<file path="src/rtl/mips_muldiv_defs.sv">
// Shared definitions for the iterative multiply/divide unit.
//   md_op_e            : op field encodings as issued by decode
//   md_state_e         : sequencer states (IDLE -> RUN -> FIX -> IDLE)
//   md_params_legal()  : elaboration-time check of DATA_W / BITS_PER_CYCLE
package mips_muldiv_defs;

  typedef enum logic [2:0] {
    MD_MULT  = 3'd0,
    MD_MULTU = 3'd1,
    MD_DIV   = 3'd2,
    MD_DIVU  = 3'd3,
    MD_MTHI  = 3'd4,
    MD_MTLO  = 3'd5,
    MD_NOP6  = 3'd6,
    MD_NOP7  = 3'd7
  } md_op_e;

  typedef enum logic [1:0] {
    MD_IDLE = 2'd0,
    MD_RUN  = 2'd1,
    MD_FIX  = 2'd2
  } md_state_e;

  // Throughput may only be 1, 2 or 4 bits per clock and must split DATA_W
  // into whole iterations; DATA_W itself must be even and at least 8.
  function automatic bit md_params_legal(input int data_w, input int bpc);
    return ((bpc == 1) || (bpc == 2) || (bpc == 4)) &&
           (data_w >= 8) && ((data_w % 2) == 0) && ((data_w % bpc) == 0);
  endfunction

endpackage

</file>
<file path="src/rtl/mips_muldiv_step.sv">
// One combinational iteration of the multiply/divide datapath.
//   div_mode : 0 = shift-add multiply step, 1 = restoring divide step
//   acc_in   : 2*DATA_W accumulator
//              multiply: running product, shifted right one bit per step
//              divide  : {remainder, quotient}
//   a_in     : multiply: multiplicand (constant)
//              divide  : dividend, consumed MSB first (shifted left)
//   b_in     : multiply: multiplier, consumed LSB first (shifted right)
//              divide  : divisor (constant)
//   acc_out, a_out, b_out : the same quantities after one step
module mips_muldiv_step #(
  parameter int DATA_W = 32
) (
  input  logic                  div_mode,
  input  logic [2*DATA_W-1:0]   acc_in,
  input  logic [DATA_W-1:0]     a_in,
  input  logic [DATA_W-1:0]     b_in,
  output logic [2*DATA_W-1:0]   acc_out,
  output logic [DATA_W-1:0]     a_out,
  output logic [DATA_W-1:0]     b_out
);

  logic [DATA_W:0]   sum;      // upper product half plus multiplicand, with carry
  logic [DATA_W:0]   r_shift;  // remainder shifted left with next dividend bit
  logic              ge;       // trial subtraction succeeds
  logic [DATA_W-1:0] rem_next;

  // NOTE: every variable is given a value on every path through this block,
  // so no storage (latch) is inferred for any of them.
  always_comb begin
    sum      = {1'b0, acc_in[2*DATA_W-1:DATA_W]} + (b_in[0] ? {1'b0, a_in} : '0);
    r_shift  = {acc_in[2*DATA_W-1:DATA_W], a_in[DATA_W-1]};
    ge       = (r_shift >= {1'b0, b_in});
    // When the subtraction succeeds the result is below the divisor, so the
    // low DATA_W bits of the difference are the whole new remainder.
    rem_next = ge ? (r_shift[DATA_W-1:0] - b_in) : r_shift[DATA_W-1:0];

    if (div_mode) begin
      acc_out = {rem_next, acc_in[DATA_W-2:0], ge};
      a_out   = {a_in[DATA_W-2:0], 1'b0};
      b_out   = b_in;
    end else begin
      acc_out = {sum, acc_in[DATA_W-1:1]};
      a_out   = a_in;
      b_out   = {1'b0, b_in[DATA_W-1:1]};
    end
  end

endmodule

</file>
<file path="src/rtl/mips_muldiv_unit.sv">
// Iterative MULT/MULTU/DIV/DIVU unit with the architectural HI/LO registers.
// MTHI/MTLO complete at their accept edge; multiply/divide run N = DATA_W /
// BITS_PER_CYCLE iteration cycles on magnitudes, then one FIX cycle applies
// the two's-complement sign correction and writes HI/LO.
//   clk, rst     : clock, synchronous active-high reset
//   en           : global enable; low freezes every register (done reads 0)
//   start, op    : issue request and operation (md_op_e encoding)
//   op_a, op_b   : rs / rt operands
//   kill         : abandons an in-flight MULT/DIV, HI/LO untouched
//   busy         : MULT/DIV in flight (state != IDLE)
//   done         : HI/LO were written by a MULT/DIV at the previous edge
//   hi, lo       : HI and LO registers
module mips_muldiv_unit
  import mips_muldiv_defs::*;
#(
  parameter int DATA_W         = 32,
  parameter int BITS_PER_CYCLE = 1
) (
  input  logic              clk,
  input  logic              rst,
  input  logic              en,
  input  logic              start,
  input  logic [2:0]        op,
  input  logic [DATA_W-1:0] op_a,
  input  logic [DATA_W-1:0] op_b,
  input  logic              kill,
  output logic              busy,
  output logic              done,
  output logic [DATA_W-1:0] hi,
  output logic [DATA_W-1:0] lo
);

  localparam int N     = DATA_W / BITS_PER_CYCLE;
  localparam int CNT_W = (N > 1) ? $clog2(N) : 1;
  localparam int W2    = 2 * DATA_W;
  localparam logic [CNT_W-1:0] CNT_LAST = CNT_W'(N - 1);

  if (!md_params_legal(DATA_W, BITS_PER_CYCLE)) begin : g_bad_params
    $error("mips_muldiv_unit: illegal DATA_W / BITS_PER_CYCLE combination");
  end

  md_state_e         state;
  logic [CNT_W-1:0]  cnt;
  logic [W2-1:0]     acc;
  logic [DATA_W-1:0] a_reg;
  logic [DATA_W-1:0] b_reg;
  logic              is_div;
  logic              neg_lo;   // sign of product / quotient
  logic              neg_hi;   // sign of remainder (follows the dividend)
  logic              done_q;

  // Operand magnitudes. A most-negative operand negates to itself, which as
  // an unsigned DATA_W value is exactly its magnitude 2**(DATA_W-1).
  md_op_e            op_e;
  logic              signed_op;
  logic              sign_a;
  logic              sign_b;
  logic [DATA_W-1:0] mag_a;
  logic [DATA_W-1:0] mag_b;

  assign op_e      = md_op_e'(op);
  assign signed_op = (op_e == MD_MULT) || (op_e == MD_DIV);
  assign sign_a    = signed_op & op_a[DATA_W-1];
  assign sign_b    = signed_op & op_b[DATA_W-1];
  assign mag_a     = sign_a ? -op_a : op_a;
  assign mag_b     = sign_b ? -op_b : op_b;

  // BITS_PER_CYCLE steps chained combinationally per RUN cycle.
  for (genvar i = 0; i < BITS_PER_CYCLE; i++) begin : g_step
    logic [W2-1:0]     acc_i;
    logic [W2-1:0]     acc_o;
    logic [DATA_W-1:0] a_i;
    logic [DATA_W-1:0] a_o;
    logic [DATA_W-1:0] b_i;
    logic [DATA_W-1:0] b_o;

    if (i == 0) begin : g_first
      assign acc_i = acc;
      assign a_i   = a_reg;
      assign b_i   = b_reg;
    end else begin : g_next
      assign acc_i = g_step[i-1].acc_o;
      assign a_i   = g_step[i-1].a_o;
      assign b_i   = g_step[i-1].b_o;
    end

    mips_muldiv_step #(.DATA_W(DATA_W)) u_step (
      .div_mode (is_div),
      .acc_in   (acc_i),
      .a_in     (a_i),
      .b_in     (b_i),
      .acc_out  (acc_o),
      .a_out    (a_o),
      .b_out    (b_o)
    );
  end

  // Sign correction applied in FIX. The divisor register is never shifted
  // during a divide, so it still tells us whether this was a divide by zero;
  // the remainder path then already reproduces the original dividend.
  logic [W2-1:0]     prod_fix;
  logic [DATA_W-1:0] quo_mag;
  logic [DATA_W-1:0] rem_mag;
  logic [DATA_W-1:0] quo_fix;
  logic [DATA_W-1:0] rem_fix;

  assign quo_mag  = acc[DATA_W-1:0];
  assign rem_mag  = acc[W2-1:DATA_W];
  assign prod_fix = neg_lo ? -acc : acc;
  assign quo_fix  = (b_reg == '0) ? '1 : (neg_lo ? -quo_mag : quo_mag);
  assign rem_fix  = neg_hi ? -rem_mag : rem_mag;

  // NOTE: all state here updates with non-blocking assignments so every
  // register samples pre-edge values regardless of statement order.
  // NOTE: acc, a_reg, b_reg and the sign/mode latches carry no reset; they
  // are always loaded at the accept edge before anything reads them.
  always_ff @(posedge clk) begin
    if (rst) begin
      state  <= MD_IDLE;
      cnt    <= '0;
      hi     <= '0;
      lo     <= '0;
      done_q <= 1'b0;
    end else if (kill && (state != MD_IDLE)) begin
      state  <= MD_IDLE;
      cnt    <= '0;
      done_q <= 1'b0;
    end else if (en) begin
      done_q <= 1'b0;
      case (state)
        MD_IDLE: begin
          if (start && !kill) begin
            case (op_e)
              MD_MULT, MD_MULTU, MD_DIV, MD_DIVU: begin
                state  <= MD_RUN;
                cnt    <= '0;
                acc    <= '0;
                a_reg  <= mag_a;
                b_reg  <= mag_b;
                is_div <= (op_e == MD_DIV) || (op_e == MD_DIVU);
                neg_lo <= sign_a ^ sign_b;
                neg_hi <= sign_a;
              end
              MD_MTHI: hi <= op_a;
              MD_MTLO: lo <= op_a;
              default: ;
            endcase
          end
        end
        MD_RUN: begin
          acc   <= g_step[BITS_PER_CYCLE-1].acc_o;
          a_reg <= g_step[BITS_PER_CYCLE-1].a_o;
          b_reg <= g_step[BITS_PER_CYCLE-1].b_o;
          if (cnt == CNT_LAST) begin
            state <= MD_FIX;
            cnt   <= '0;
          end else begin
            cnt <= cnt + 1'b1;
          end
        end
        MD_FIX: begin
          state  <= MD_IDLE;
          done_q <= 1'b1;
          if (is_div) begin
            hi <= rem_fix;
            lo <= quo_fix;
          end else begin
            {hi, lo} <= prod_fix;
          end
        end
        default: state <= MD_IDLE;
      endcase
    end
  end

  assign busy = (state != MD_IDLE);
  // A pending done is held in done_q while frozen and shows once en returns.
  assign done = done_q & en;

endmodule

</file>
<file path="config.mk">
export PLATFORM = ihp-sg13g2
export DESIGN_NAME = mips_muldiv_unit
export DESIGN_NICKNAME = d
export VERILOG_FILES = /design/src/rtl/mips_muldiv_defs.sv /design/src/rtl/mips_muldiv_step.sv /design/src/rtl/mips_muldiv_unit.sv
export SDC_FILE = /design/constraint.sdc
export NUM_CORES = 1
export LEC_CHECK = 0
export BUFFER_PORTS_ARGS = -buffer_cell sg13g2_buf_2
export CORE_UTILIZATION = 40
export CTS_CLUSTER_SIZE = 7
export DETAILED_ROUTE_END_ITERATION = 6
export PLACE_DENSITY = 0.68
export SLEW_MARGIN = 20
export SYNTH_ARGS = -nofsm -noshare
export SYNTH_HDL_FRONTEND = slang
export SYNTH_SLANG_ARGS = --single-unit
</file>
<file path="constraint.sdc">
create_clock -name clk -period 2.7 [get_ports clk]
set_input_delay 0.27 -clock clk [delete_from_list [all_inputs] [get_ports clk]]
set_output_delay 0.27 -clock clk [all_outputs]
set_load 0.03 [all_outputs]
</file>
==> results of run 1 <==
-- path summary, 6_finish.rpt --
path	from	to	slack, ns
max	b_reg[0]	acc[62]	0.11
min	op[1]	is_div	0.23
max reg2reg	b_reg[0]	acc[62]	0.11
min reg2reg	hi[16]	hi[16]	0.29
-- power groups by stage --
stage	Sequential, mW	Combinational, mW	Clock [mW]
6_report	4.78	2.15	3.27
5_1_grt	4.81	2.38	3.41
4_1_cts	4.77	2.08	3.28
3_5_place_dp	4.81	2.07	0
3_3_place_gp	4.80	2.02	0
2_1_floorplan	4.54	1.81	0
-- final cells by class --
class                      instances  area, µm²  share of cell area
clock buffer                      41       1860              0.0527
inverter                          90        492              0.0139
multi-input combinational       1808      18000               0.510
sequential                       203       9950               0.282
tie                              203       1470              0.0417
timing repair buffer             432       3510              0.0993
-- critical path: stages (launching register included) --
cell and delay [ns]:
dfrbpq_2 0.20, buf_8 0.09, buf_8 0.08, buf_1 0.08, a21o_1 0.14, and3_1 0.10, a22oi_1 0.09, o21ai_1 0.13
a22oi_1 0.19, buf_2 0.14, and3_1 0.14, nor4_1 0.07, nor4_2 0.21, nand4_1 0.20, a22oi_1 0.15, o21ai_1 0.14
nor2_2 0.09, mux2_1 0.17, nand4_1 0.04
-- logic make-up (layout without fill, tap and decap cells) --
group                  Yosys count  count (layout)  share of synthesized area
buffers and inverters          418             563                      0.103
other                            1             203                   0.000233
XOR/XNOR                       237             237                      0.111
AND/OR/NAND/NOR                896             896                      0.247
AO/OA/AOI/OAI                  668             668                      0.216
multiplexers                     7               7                    0.00408
flip-flops                     203             203                      0.320
-- timing repair --
| item | in CTS | in global routing |
|---|---|---|
| hold endpoints to repair | 0 | 0 |
| setup buffers | 0 | 24 |
| endpoints found under the setup margin | 0 | 51 |
| gates resized for setup | 0 | 16 |
-- layout by cell type (no fill, tap or decap), types with 4 or more instances in the layout --
cell	count
xor2_1	65
xnor2_1	172
or2_1	20
buf_1	267
tiehi	203
nand4_1	30
nand2_1	232
nor2_2	4
nor3_2	8
and2_1	25
o21ai_1	237
a221oi_1	42
a21o_1	87
dfrbpq_1	200
buf_16	41
nor2b_1	57
nand3b_1	13
and4_1	5
nor4_1	23
nor3_1	81
mux2_1	7
buf_4	5
nand2b_1	46
nor2_1	255
or3_1	8
inv_1	89
and3_1	12
buf_2	157
or4_1	12
a22oi_1	56
nor4_2	7
a21oi_1	244
nand3_1	52
-- through the flow --
stage                     power [mW]  cells
after floorplan                 6.35   2632
after global placement          6.82   2712
after detailed placement        6.87   2712
after CTS                       10.1   2753
after global routing            10.6   2777
final                           10.2   2777
-- routing by layer --
| metal | vias up | global-route usage |
|---|---|---|
| Metal5 | - | 0 |
| Metal4 | 8 | 0.00511 |
| Metal3 | 709 | 0.139 |
| Metal2 | 7977 | 0.264 |
| Metal1 | 8798 | - |
==> flow_metrics.tcl, run 1 <==
set metrics [dict create \
    drt-metal2-wl_um 41100 \
    nets 2848 \
    drv_cap 0 \
    reg2regPathDepth 18 \
    htree_levels 3 \
    p_seq_frac 0.469 \
    coreArea_um2 76800 \
    finalMaxSlewViolations 0 \
    wl_metal3_um 29900 \
    synth_area_leader_cell "dfrbpq_1" \
    drv_fanout 0 \
    synthTopCellsByCount "buf_1 (258), nor2_1 (255), a21oi_1 (246)" \
    avgSynthCellArea_um2 12.8 \
    n_antenna_cell 0 \
    switching_share 0.261 \
    largest_reg_flops 64 \
    synthMostInstantiatedCell "buf_1" \
    ir_worst_vdd_uv 5580 \
    crit_fanout 8 \
    p_comb_frac 0.211 \
    synth_top_area_frac 0.320 \
    taps 0 \
    grt_pass1_wl_um 115000 \
    die_x_um 314 \
    ys_top_cells_by_area "dfrbpq_1 (32%), xnor2_1 (8.0%), a21oi_1 (7.2%)" \
    grt_max_degree 9 \
    fill_cells 4741 \
    placed_area_um2 33200 \
    dr_wl_metal4_um 4870 \
    cts.sinks 203 \
    die_h_um 314 \
    cts_tree "built" \
    postCtsHoldBufs 0 \
    powerDensity_nw_per_um2 289 \
    setup_viol 0 \
    yosysSeqAreaShare 0.320 \
    floorplan.initialDensity 0.405 \
    worstMarginPinSlew_ns 0.527 \
    place.gp.congestion 0.522 \
    fin_ws_ns 0.114 \
    dp_hpwl_um 62500 \
    hold_viol 0 \
    holdCritPathClass "primary input to register" \
    vias 17500 \
    clkTransAtPathRegs_ns 0.03 \
    drc 0 \
    holdWs_ns 0.228 \
    end_kind "register" \
    fin_crit_ns 2.59 \
    synth_cells 2430 \
    p_switching_mw 2.67 \
    grt_use_total 0.0988 \
    top_register "acc" \
    clk_path_buf_depth 3 \
    start_kind "register" \
    dr.pass1.iters 5 \
    synth_cell_type_count 36 \
    final_antenna_net_count 0 \
    setup_tns_ns 0 \
    status "finished, final reports clean" \
    synthToLayoutAreaGrowth_pct 13.5 \
    first_global_vias 16700 \
    hold_depth 2 \
    finalClockSkew_ns 0.00868 \
    yosys_register_bits 203 \
    port_buffers 137 \
    globalRouteOverflowTotal 0 \
    leakagePower_nw 2760 \
    root_buffer "buf_16" \
    cts_inserted_buffers 38 \
    drt-initial-drc-count 1428 \
    pre_cts_ws_ns 0.0350 \
    syn_area_um2 31100 \
    layout-drive-gt1-share 0.0853 \
    antenna_found_initial 0 \
    final_area_um2 35300 \
    via_per_inst 6.30 \
    yosysWarnings 1 \
    p_int_mw 7.53 \
    clkLatencyLatePin_ns 0.26 \
    period_share 0.958 \
    ys.flop_type "dfrbpq_1" \
    crit_type "register to register" \
    max_freq_mhz 387 \
    required_ns 2.84 \
    slew_headroom 0.790 \
    rows 73 \
    clkPwrFrac 0.321 \
    crit_arrival_ns 2.72 \
    wl_per_cell_um 27.3 \
    final_util 0.459 \
    die_area_um2 98500 \
    dr.max_layer_used "Metal5" \
    wl_um 75800 \
    io_pins 138 \
]
Note: power is estimated with default switching activity, not from simulation.
==> run 2: changes to the inputs <==
CORE_ASPECT_RATIO = 0.9   (was not set)
CORE_UTILIZATION = 45   (was 40)
PLACE_DENSITY = 0.76   (was 0.68)
clock period = 2.37 ns   (was 2.7 ns; I/O delays follow)
==> run 2 against run 1 <==
The flow now finishes with violations (setup timing). Register-to-register slack worse by 0.33 ns. Wire length is 4.3% higher. Clock-buffer cell count did not move. Design area grew 5.8%. Global-route usage up 1.3 points.
==> flow_metrics.tcl, run 2 (synthesis results as in run 1) <==
set metrics [dict create \
    layout-drive-gt1-share 0.117 \
    port_buffers 137 \
    clkTransAtPathRegs_ns 0.02 \
    crit_fanout 6 \
    cts_tree "built" \
    cpPeakStageDelay_ns 0.19 \
    wl_per_cell_um 26.4 \
    dr.pass1.iters 5 \
    layout_commonest_cell "buf_1" \
    cts_inserted_buffers 38 \
    place.gp.congestion 0.569 \
    die_h_um 284 \
    floorplan.initialDensity 0.458 \
    holdCritPathClass "primary input to register" \
    crit_type "register to register" \
    grt_pass1_wl_um 120000 \
    coreArea_um2 67900 \
    slew_headroom 0.797 \
    cts.sinks 203 \
    postCtsHoldBufs 0 \
    htree_levels 3 \
    pre_cts_ws_ns -0.180 \
    violations "setup timing" \
    dp_hpwl_um 63400 \
    finalClockSkew_ns 0.0104 \
    top_register "acc" \
    final_antenna_net_count 0 \
    crit_slowest_cell "dfrbpq_2" \
    n_antenna_cell 0 \
    drc 0 \
    start_kind "register" \
    reg2regPathDepth 18 \
    max_freq_mhz 387 \
    cpMostUsedCell "o21ai_1" \
    p_int_mw 8.55 \
    path_cells "nor2b_2 > o21ai_1 > o21ai_1 > a221oi_1 > buf_1 > nor4_2 > buf_2 > a22oi_1 > o21ai_1 > nand4_1 > o21ai_1 > a21oi_2 > buf_2 > buf_8 > o21ai_1 > xor2_1 > a21oi_1 > a21o_1" \
    clkPwrFrac 0.289 \
    leakagePower_nw 2100 \
    p_seq_frac 0.459 \
    synthToLayoutAreaGrowth_pct 20.0 \
    final_cell_mix "buf_1 (445), o21ai_1 (237), nand2_1 (228), nor2_1 (228), a21oi_1 (228)" \
    place_inst 2886 \
    period_share 1.09 \
    regToRegEndpoint "acc[35]" \
    grt_use_total 0.112 \
    first_global_vias 17800 \
    wl_um 79100 \
    root_buffer "buf_8" \
    end_kind "register" \
    rsz0062_at_grt "yes" \
    globalRouteOverflowTotal 0 \
    grt_max_degree 9 \
    die_area_um2 88800 \
    antenna_found_initial 0 \
    worstMarginPinSlew_ns 0.508 \
    clkLatencyLatePin_ns 0.30 \
    required_ns 2.56 \
    powerDensity_nw_per_um2 314 \
    ir_worst_vdd_uv 11800 \
    setup_viol 39 \
    fin_crit_ns 2.58 \
    finalMaxSlewViolations 0 \
    drv_cap 0 \
    min-delay-start "op[1]" \
    timing.reg2reg.setup_slack_ns -0.21 \
    fin_ws_ns -0.212 \
    via_per_inst 6.24 \
    crit_arrival_ns 2.77 \
    taps 0 \
    rows 65 \
    vias 18700 \
    die_x_um 312 \
    setup.worst_path.start "b_reg[11]" \
    final_cells 2994 \
    r2r_start "b_reg[11]" \
    nets 3065 \
    status "finished, violations left" \
    io_pins 138 \
    clk_path_buf_depth 3 \
    largest_reg_flops 64 \
    hold_viol 0 \
    p_comb_frac 0.252 \
    switching_share 0.271 \
    drv_fanout 0 \
    endpoint "acc[35]" \
    drt-initial-drc-count 1472 \
    p_switching_mw 3.18 \
]
[run 2: cell count changes in the layout (fill, tap and decap cells not counted), sizes merged]
cell and delta:
buf +217
[run 2: layer usage]
metal   global-route usage  routed length, µm  vias to the layer above
Metal1                   -                  -                     9241
Metal2               0.282              39700                     8495
Metal3               0.170              33100                      944
Metal4             0.00624               6280                       13
Metal5                   0                 71                        -
[run 2: metrics by stage]
step	setup TNS, ns	hold slack [ns]	util	power (mW)	area [µm²]
floorplan	0	0.272	-	7.23	32600
global placement	-0.995	0.274	0.508	7.95	34500
detailed placement	-3.32	0.283	0.508	8.03	34500
CTS	-0.215	0.118	0.541	11.5	36700
global route	-12.04	0.114	0.550	12.2	37300
finish	-5.74	0.151	0.550	11.7	37300
[run 2: timing repair]
| item | 4_1_cts | 5_1_grt |
|---|---|---|
| setup endpoints to repair | 49 | 64 |
| setup buffers | 45 | 31 |
| gates resized for setup | 36 | 86 |
| pin swaps | 41 | 77 |
[run 2: area by class of cell]
cell class / count / area (µm²)
clock buffers: 41 / 1660
fillers: 3853 / 30600
inverters: 90 / 492
multi-input cells: 1808 / 18400
flip-flops and latches: 203 / 9950
tie cells: 203 / 1470
repair buffers: 649 / 5370
[run 2: worst max-delay path, delay by kind of cell, from the launching register on]
family	cells	cell delay, ns
xor+xnor	1	0.13
simple gates	3	0.44
buf+inv	4	0.41
flops	1	0.19
compound gates	10	1.29
[run 2: worst min-delay path by stage]
stage / slack, ns / end / depth (start not counted)
2_1_floorplan: 0.27 / a_reg[28] / 2
3_3_place_gp: 0.27 / hi[13] / 2
3_5_place_dp: 0.28 / hi[10] / 2
4_1_cts: 0.12 / is_div / 2
5_1_grt: 0.11 / is_div / 2
6_report: 0.15 / is_div / 2
[run 2: power groups by stage]
| stage | Clock, mW | Combinational [mW] | Sequential (mW) |
|---|---|---|---|
| 3_3_place_gp | 0 | 2.55 | 5.40 |
| 2_1_floorplan | 0 | 2.06 | 5.17 |
| 5_1_grt | 3.53 | 3.22 | 5.41 |
| 3_5_place_dp | 0 | 2.62 | 5.41 |
| 4_1_cts | 3.39 | 2.73 | 5.38 |
| 6_report | 3.39 | 2.96 | 5.38 |
==> run 3: changes to the inputs <==
SKIP_LAST_GASP = 1   (was not set)
==> run 3 against run 2 <==
The flow still finishes with violations (setup timing). Worst hold slack better by 0.00061 ns. Critical path depth unchanged. Via count is essentially flat. Setup slack improved by 0.011 ns. Clock power is essentially flat. Die area did not move. Combinational power hardly changed. Design area about the same. Register-to-register slack is essentially flat. Largest power group unchanged. Highest routed layer unchanged.
==> flow_metrics.tcl, run 3 (synthesis results as in run 1) <==
set metrics [dict create \
    violations "setup timing" \
    timing.reg2reg.setup_slack_ns -0.20 \
    grt_max_degree 9 \
    fill_cells 3857 \
    regToRegEndpoint "acc[35]" \
    n_antenna_cell 0 \
    fin_ws_ns -0.202 \
    p_switching_mw 3.17 \
    cts_inserted_buffers 38 \
    holdWs_ns 0.151 \
    crit_fanout 6 \
    reg2regPathDepth 18 \
    drc 0 \
    clkTransAtPathRegs_ns 0.02 \
    clk_path_buf_depth 3 \
    die_x_um 312 \
    dp_hpwl_um 63400 \
    crit_type "register to register" \
    die_h_um 284 \
    end_kind "register" \
    crit_arrival_ns 2.75 \
    taps 0 \
    drt-initial-drc-count 1475 \
    p_comb_frac 0.252 \
    nets 3065 \
    p_seq_frac 0.459 \
    p_int_mw 8.55 \
    final_util 0.549 \
    cpPeakStageDelay_ns 0.19 \
    port_buffers 137 \
    layout_commonest_cell "buf_1" \
    holdCritPathClass "primary input to register" \
    placed_area_um2 34500 \
    via_per_inst 6.25 \
    clkPwrFrac 0.289 \
    wl_um 79100 \
    final_cell_mix "buf_1 (447), o21ai_1 (237), nor2_1 (230), a21oi_1 (230), nand2_1 (228)" \
    grt_pass1_wl_um 120000 \
    leakagePower_nw 2100 \
    cts_tree "built" \
    finalMaxSlewViolations 0 \
    slew_headroom 0.802 \
    start_kind "register" \
    cts.sinks 203 \
    cpMostUsedCell "o21ai_1" \
    drv_cap 0 \
    pre_cts_ws_ns -0.180 \
    top_register "acc" \
    drv_fanout 0 \
    first_global_vias 17800 \
    floorplan.initialDensity 0.458 \
    globalRouteOverflowTotal 0 \
    path_cells "nor2b_2 > o21ai_1 > o21ai_1 > a221oi_1 > buf_1 > nor4_2 > buf_2 > a22oi_1 > o21ai_1 > nand4_1 > o21ai_1 > a21oi_2 > buf_2 > buf_8 > o21ai_1 > xor2_1 > a21oi_1 > a21o_1" \
    hold_viol 0 \
    synthToLayoutAreaGrowth_pct 19.9 \
    layout-drive-gt1-share 0.115 \
    r2r_start "b_reg[11]" \
    period_share 1.09 \
    report.power.total_mw 11.7 \
    place_inst 2886 \
    hold_depth 2 \
    rsz0062_at_grt "yes" \
    final_area_um2 37300 \
    antenna_found_initial 0 \
    root_buffer "buf_8" \
    fin_crit_ns 2.57 \
    max_freq_mhz 389 \
    clkLatencyLatePin_ns 0.30 \
    switching_share 0.271 \
    wl_per_cell_um 26.4 \
    finalClockSkew_ns 0.0105 \
    rows 65 \
    hold_end "is_div" \
    die_area_um2 88800 \
    htree_levels 3 \
    grt_use_total 0.112 \
    status "finished, violations left" \
    final_antenna_net_count 0 \
    worstMarginPinSlew_ns 0.497 \
    vias 18700 \
    postCtsHoldBufs 0 \
    setup_viol 40 \
    min-delay-start "op[1]" \
    required_ns 2.55 \
    powerDensity_nw_per_um2 314 \
    coreArea_um2 67900 \
    dr.pass1.iters 4 \
    io_pins 138 \
    ir_worst_vdd_uv 11800 \
    largest_reg_flops 64 \
    final_cells 2994 \
    setup_tns_ns -5.36 \
    place.gp.congestion 0.569 \
    crit_slowest_cell "dfrbpq_2" \
]
-- run 3: changes by cell type in the layout (fill, tap and decap cells not counted) --
cell | before | now
a21oi_2 | 18 | 16
nor3_1 | 74 | 75
a21oi_1 | 228 | 230
buf_2 | 184 | 182
buf_1 | 445 | 447
nor3_2 | 15 | 14
nor2_2 | 31 | 29
nor2_1 | 228 | 230
-- run 3: cell type report --
class / count / area [µm²] / share of cell area
repair buffers: 649 / 5370 / 0.144
flip-flops and latches: 203 / 9950 / 0.267
multi-input cells: 1808 / 18400 / 0.492
clock buffers: 41 / 1660 / 0.0446
tie cells: 203 / 1470 / 0.0395
inverters: 90 / 492 / 0.0132
-- run 3: per-layer routing --
| layer | track usage | wire, µm | up-vias |
|---|---|---|---|
| Metal5 | 0 | 66 | - |
| Metal4 | 0.00624 | 6500 | 8 |
| Metal3 | 0.170 | 33100 | 956 |
| Metal2 | 0.282 | 39500 | 8499 |
| Metal1 | - | - | 9237 |
-- run 3: worst max-delay path, delay by kind of cell (launching register included) --
kind	cells	cell delay (ns)
buffers and inverters	4	0.41
XOR/XNOR	1	0.13
flip-flops	1	0.19
AND/OR/NAND/NOR	3	0.44
AO/OA/AOI/OAI	10	1.28
-- run 3: what timing repair did --
item                                    CTS  global route
pin swaps                                41            79
setup buffers                            45            31
gates resized for setup                  35            80
endpoints found under the setup margin   49            64
cloned                                    0             0
-- run 3: how the worst max path moves through the flow --
| stage | startpoint | end | slack, ns | cells after the start |
|---|---|---|---|---|
| 2_1_floorplan | op_b[0] | b_reg[31] | 0.02 | 18 |
| 3_3_place_gp | acc[3] | hi[22] | -0.13 | 15 |
| 3_5_place_dp | b_reg[0] | acc[61] | -0.18 | 17 |
| 4_1_cts | b_reg[0] | acc[62] | -0.08 | 16 |
| 5_1_grt | b_reg[11] | acc[49] | -0.37 | 25 |
| 6_report | b_reg[11] | acc[35] | -0.20 | 18 |
-- run 3: power groups by stage --
stage / Clock, mW / Sequential [mW] / Combinational, mW
4_1_cts: 3.39 / 5.38 / 2.72
2_1_floorplan: 0 / 5.17 / 2.06
3_3_place_gp: 0 / 5.40 / 2.55
3_5_place_dp: 0 / 5.41 / 2.62
5_1_grt: 3.53 / 5.41 / 3.21
6_report: 3.39 / 5.38 / 2.95
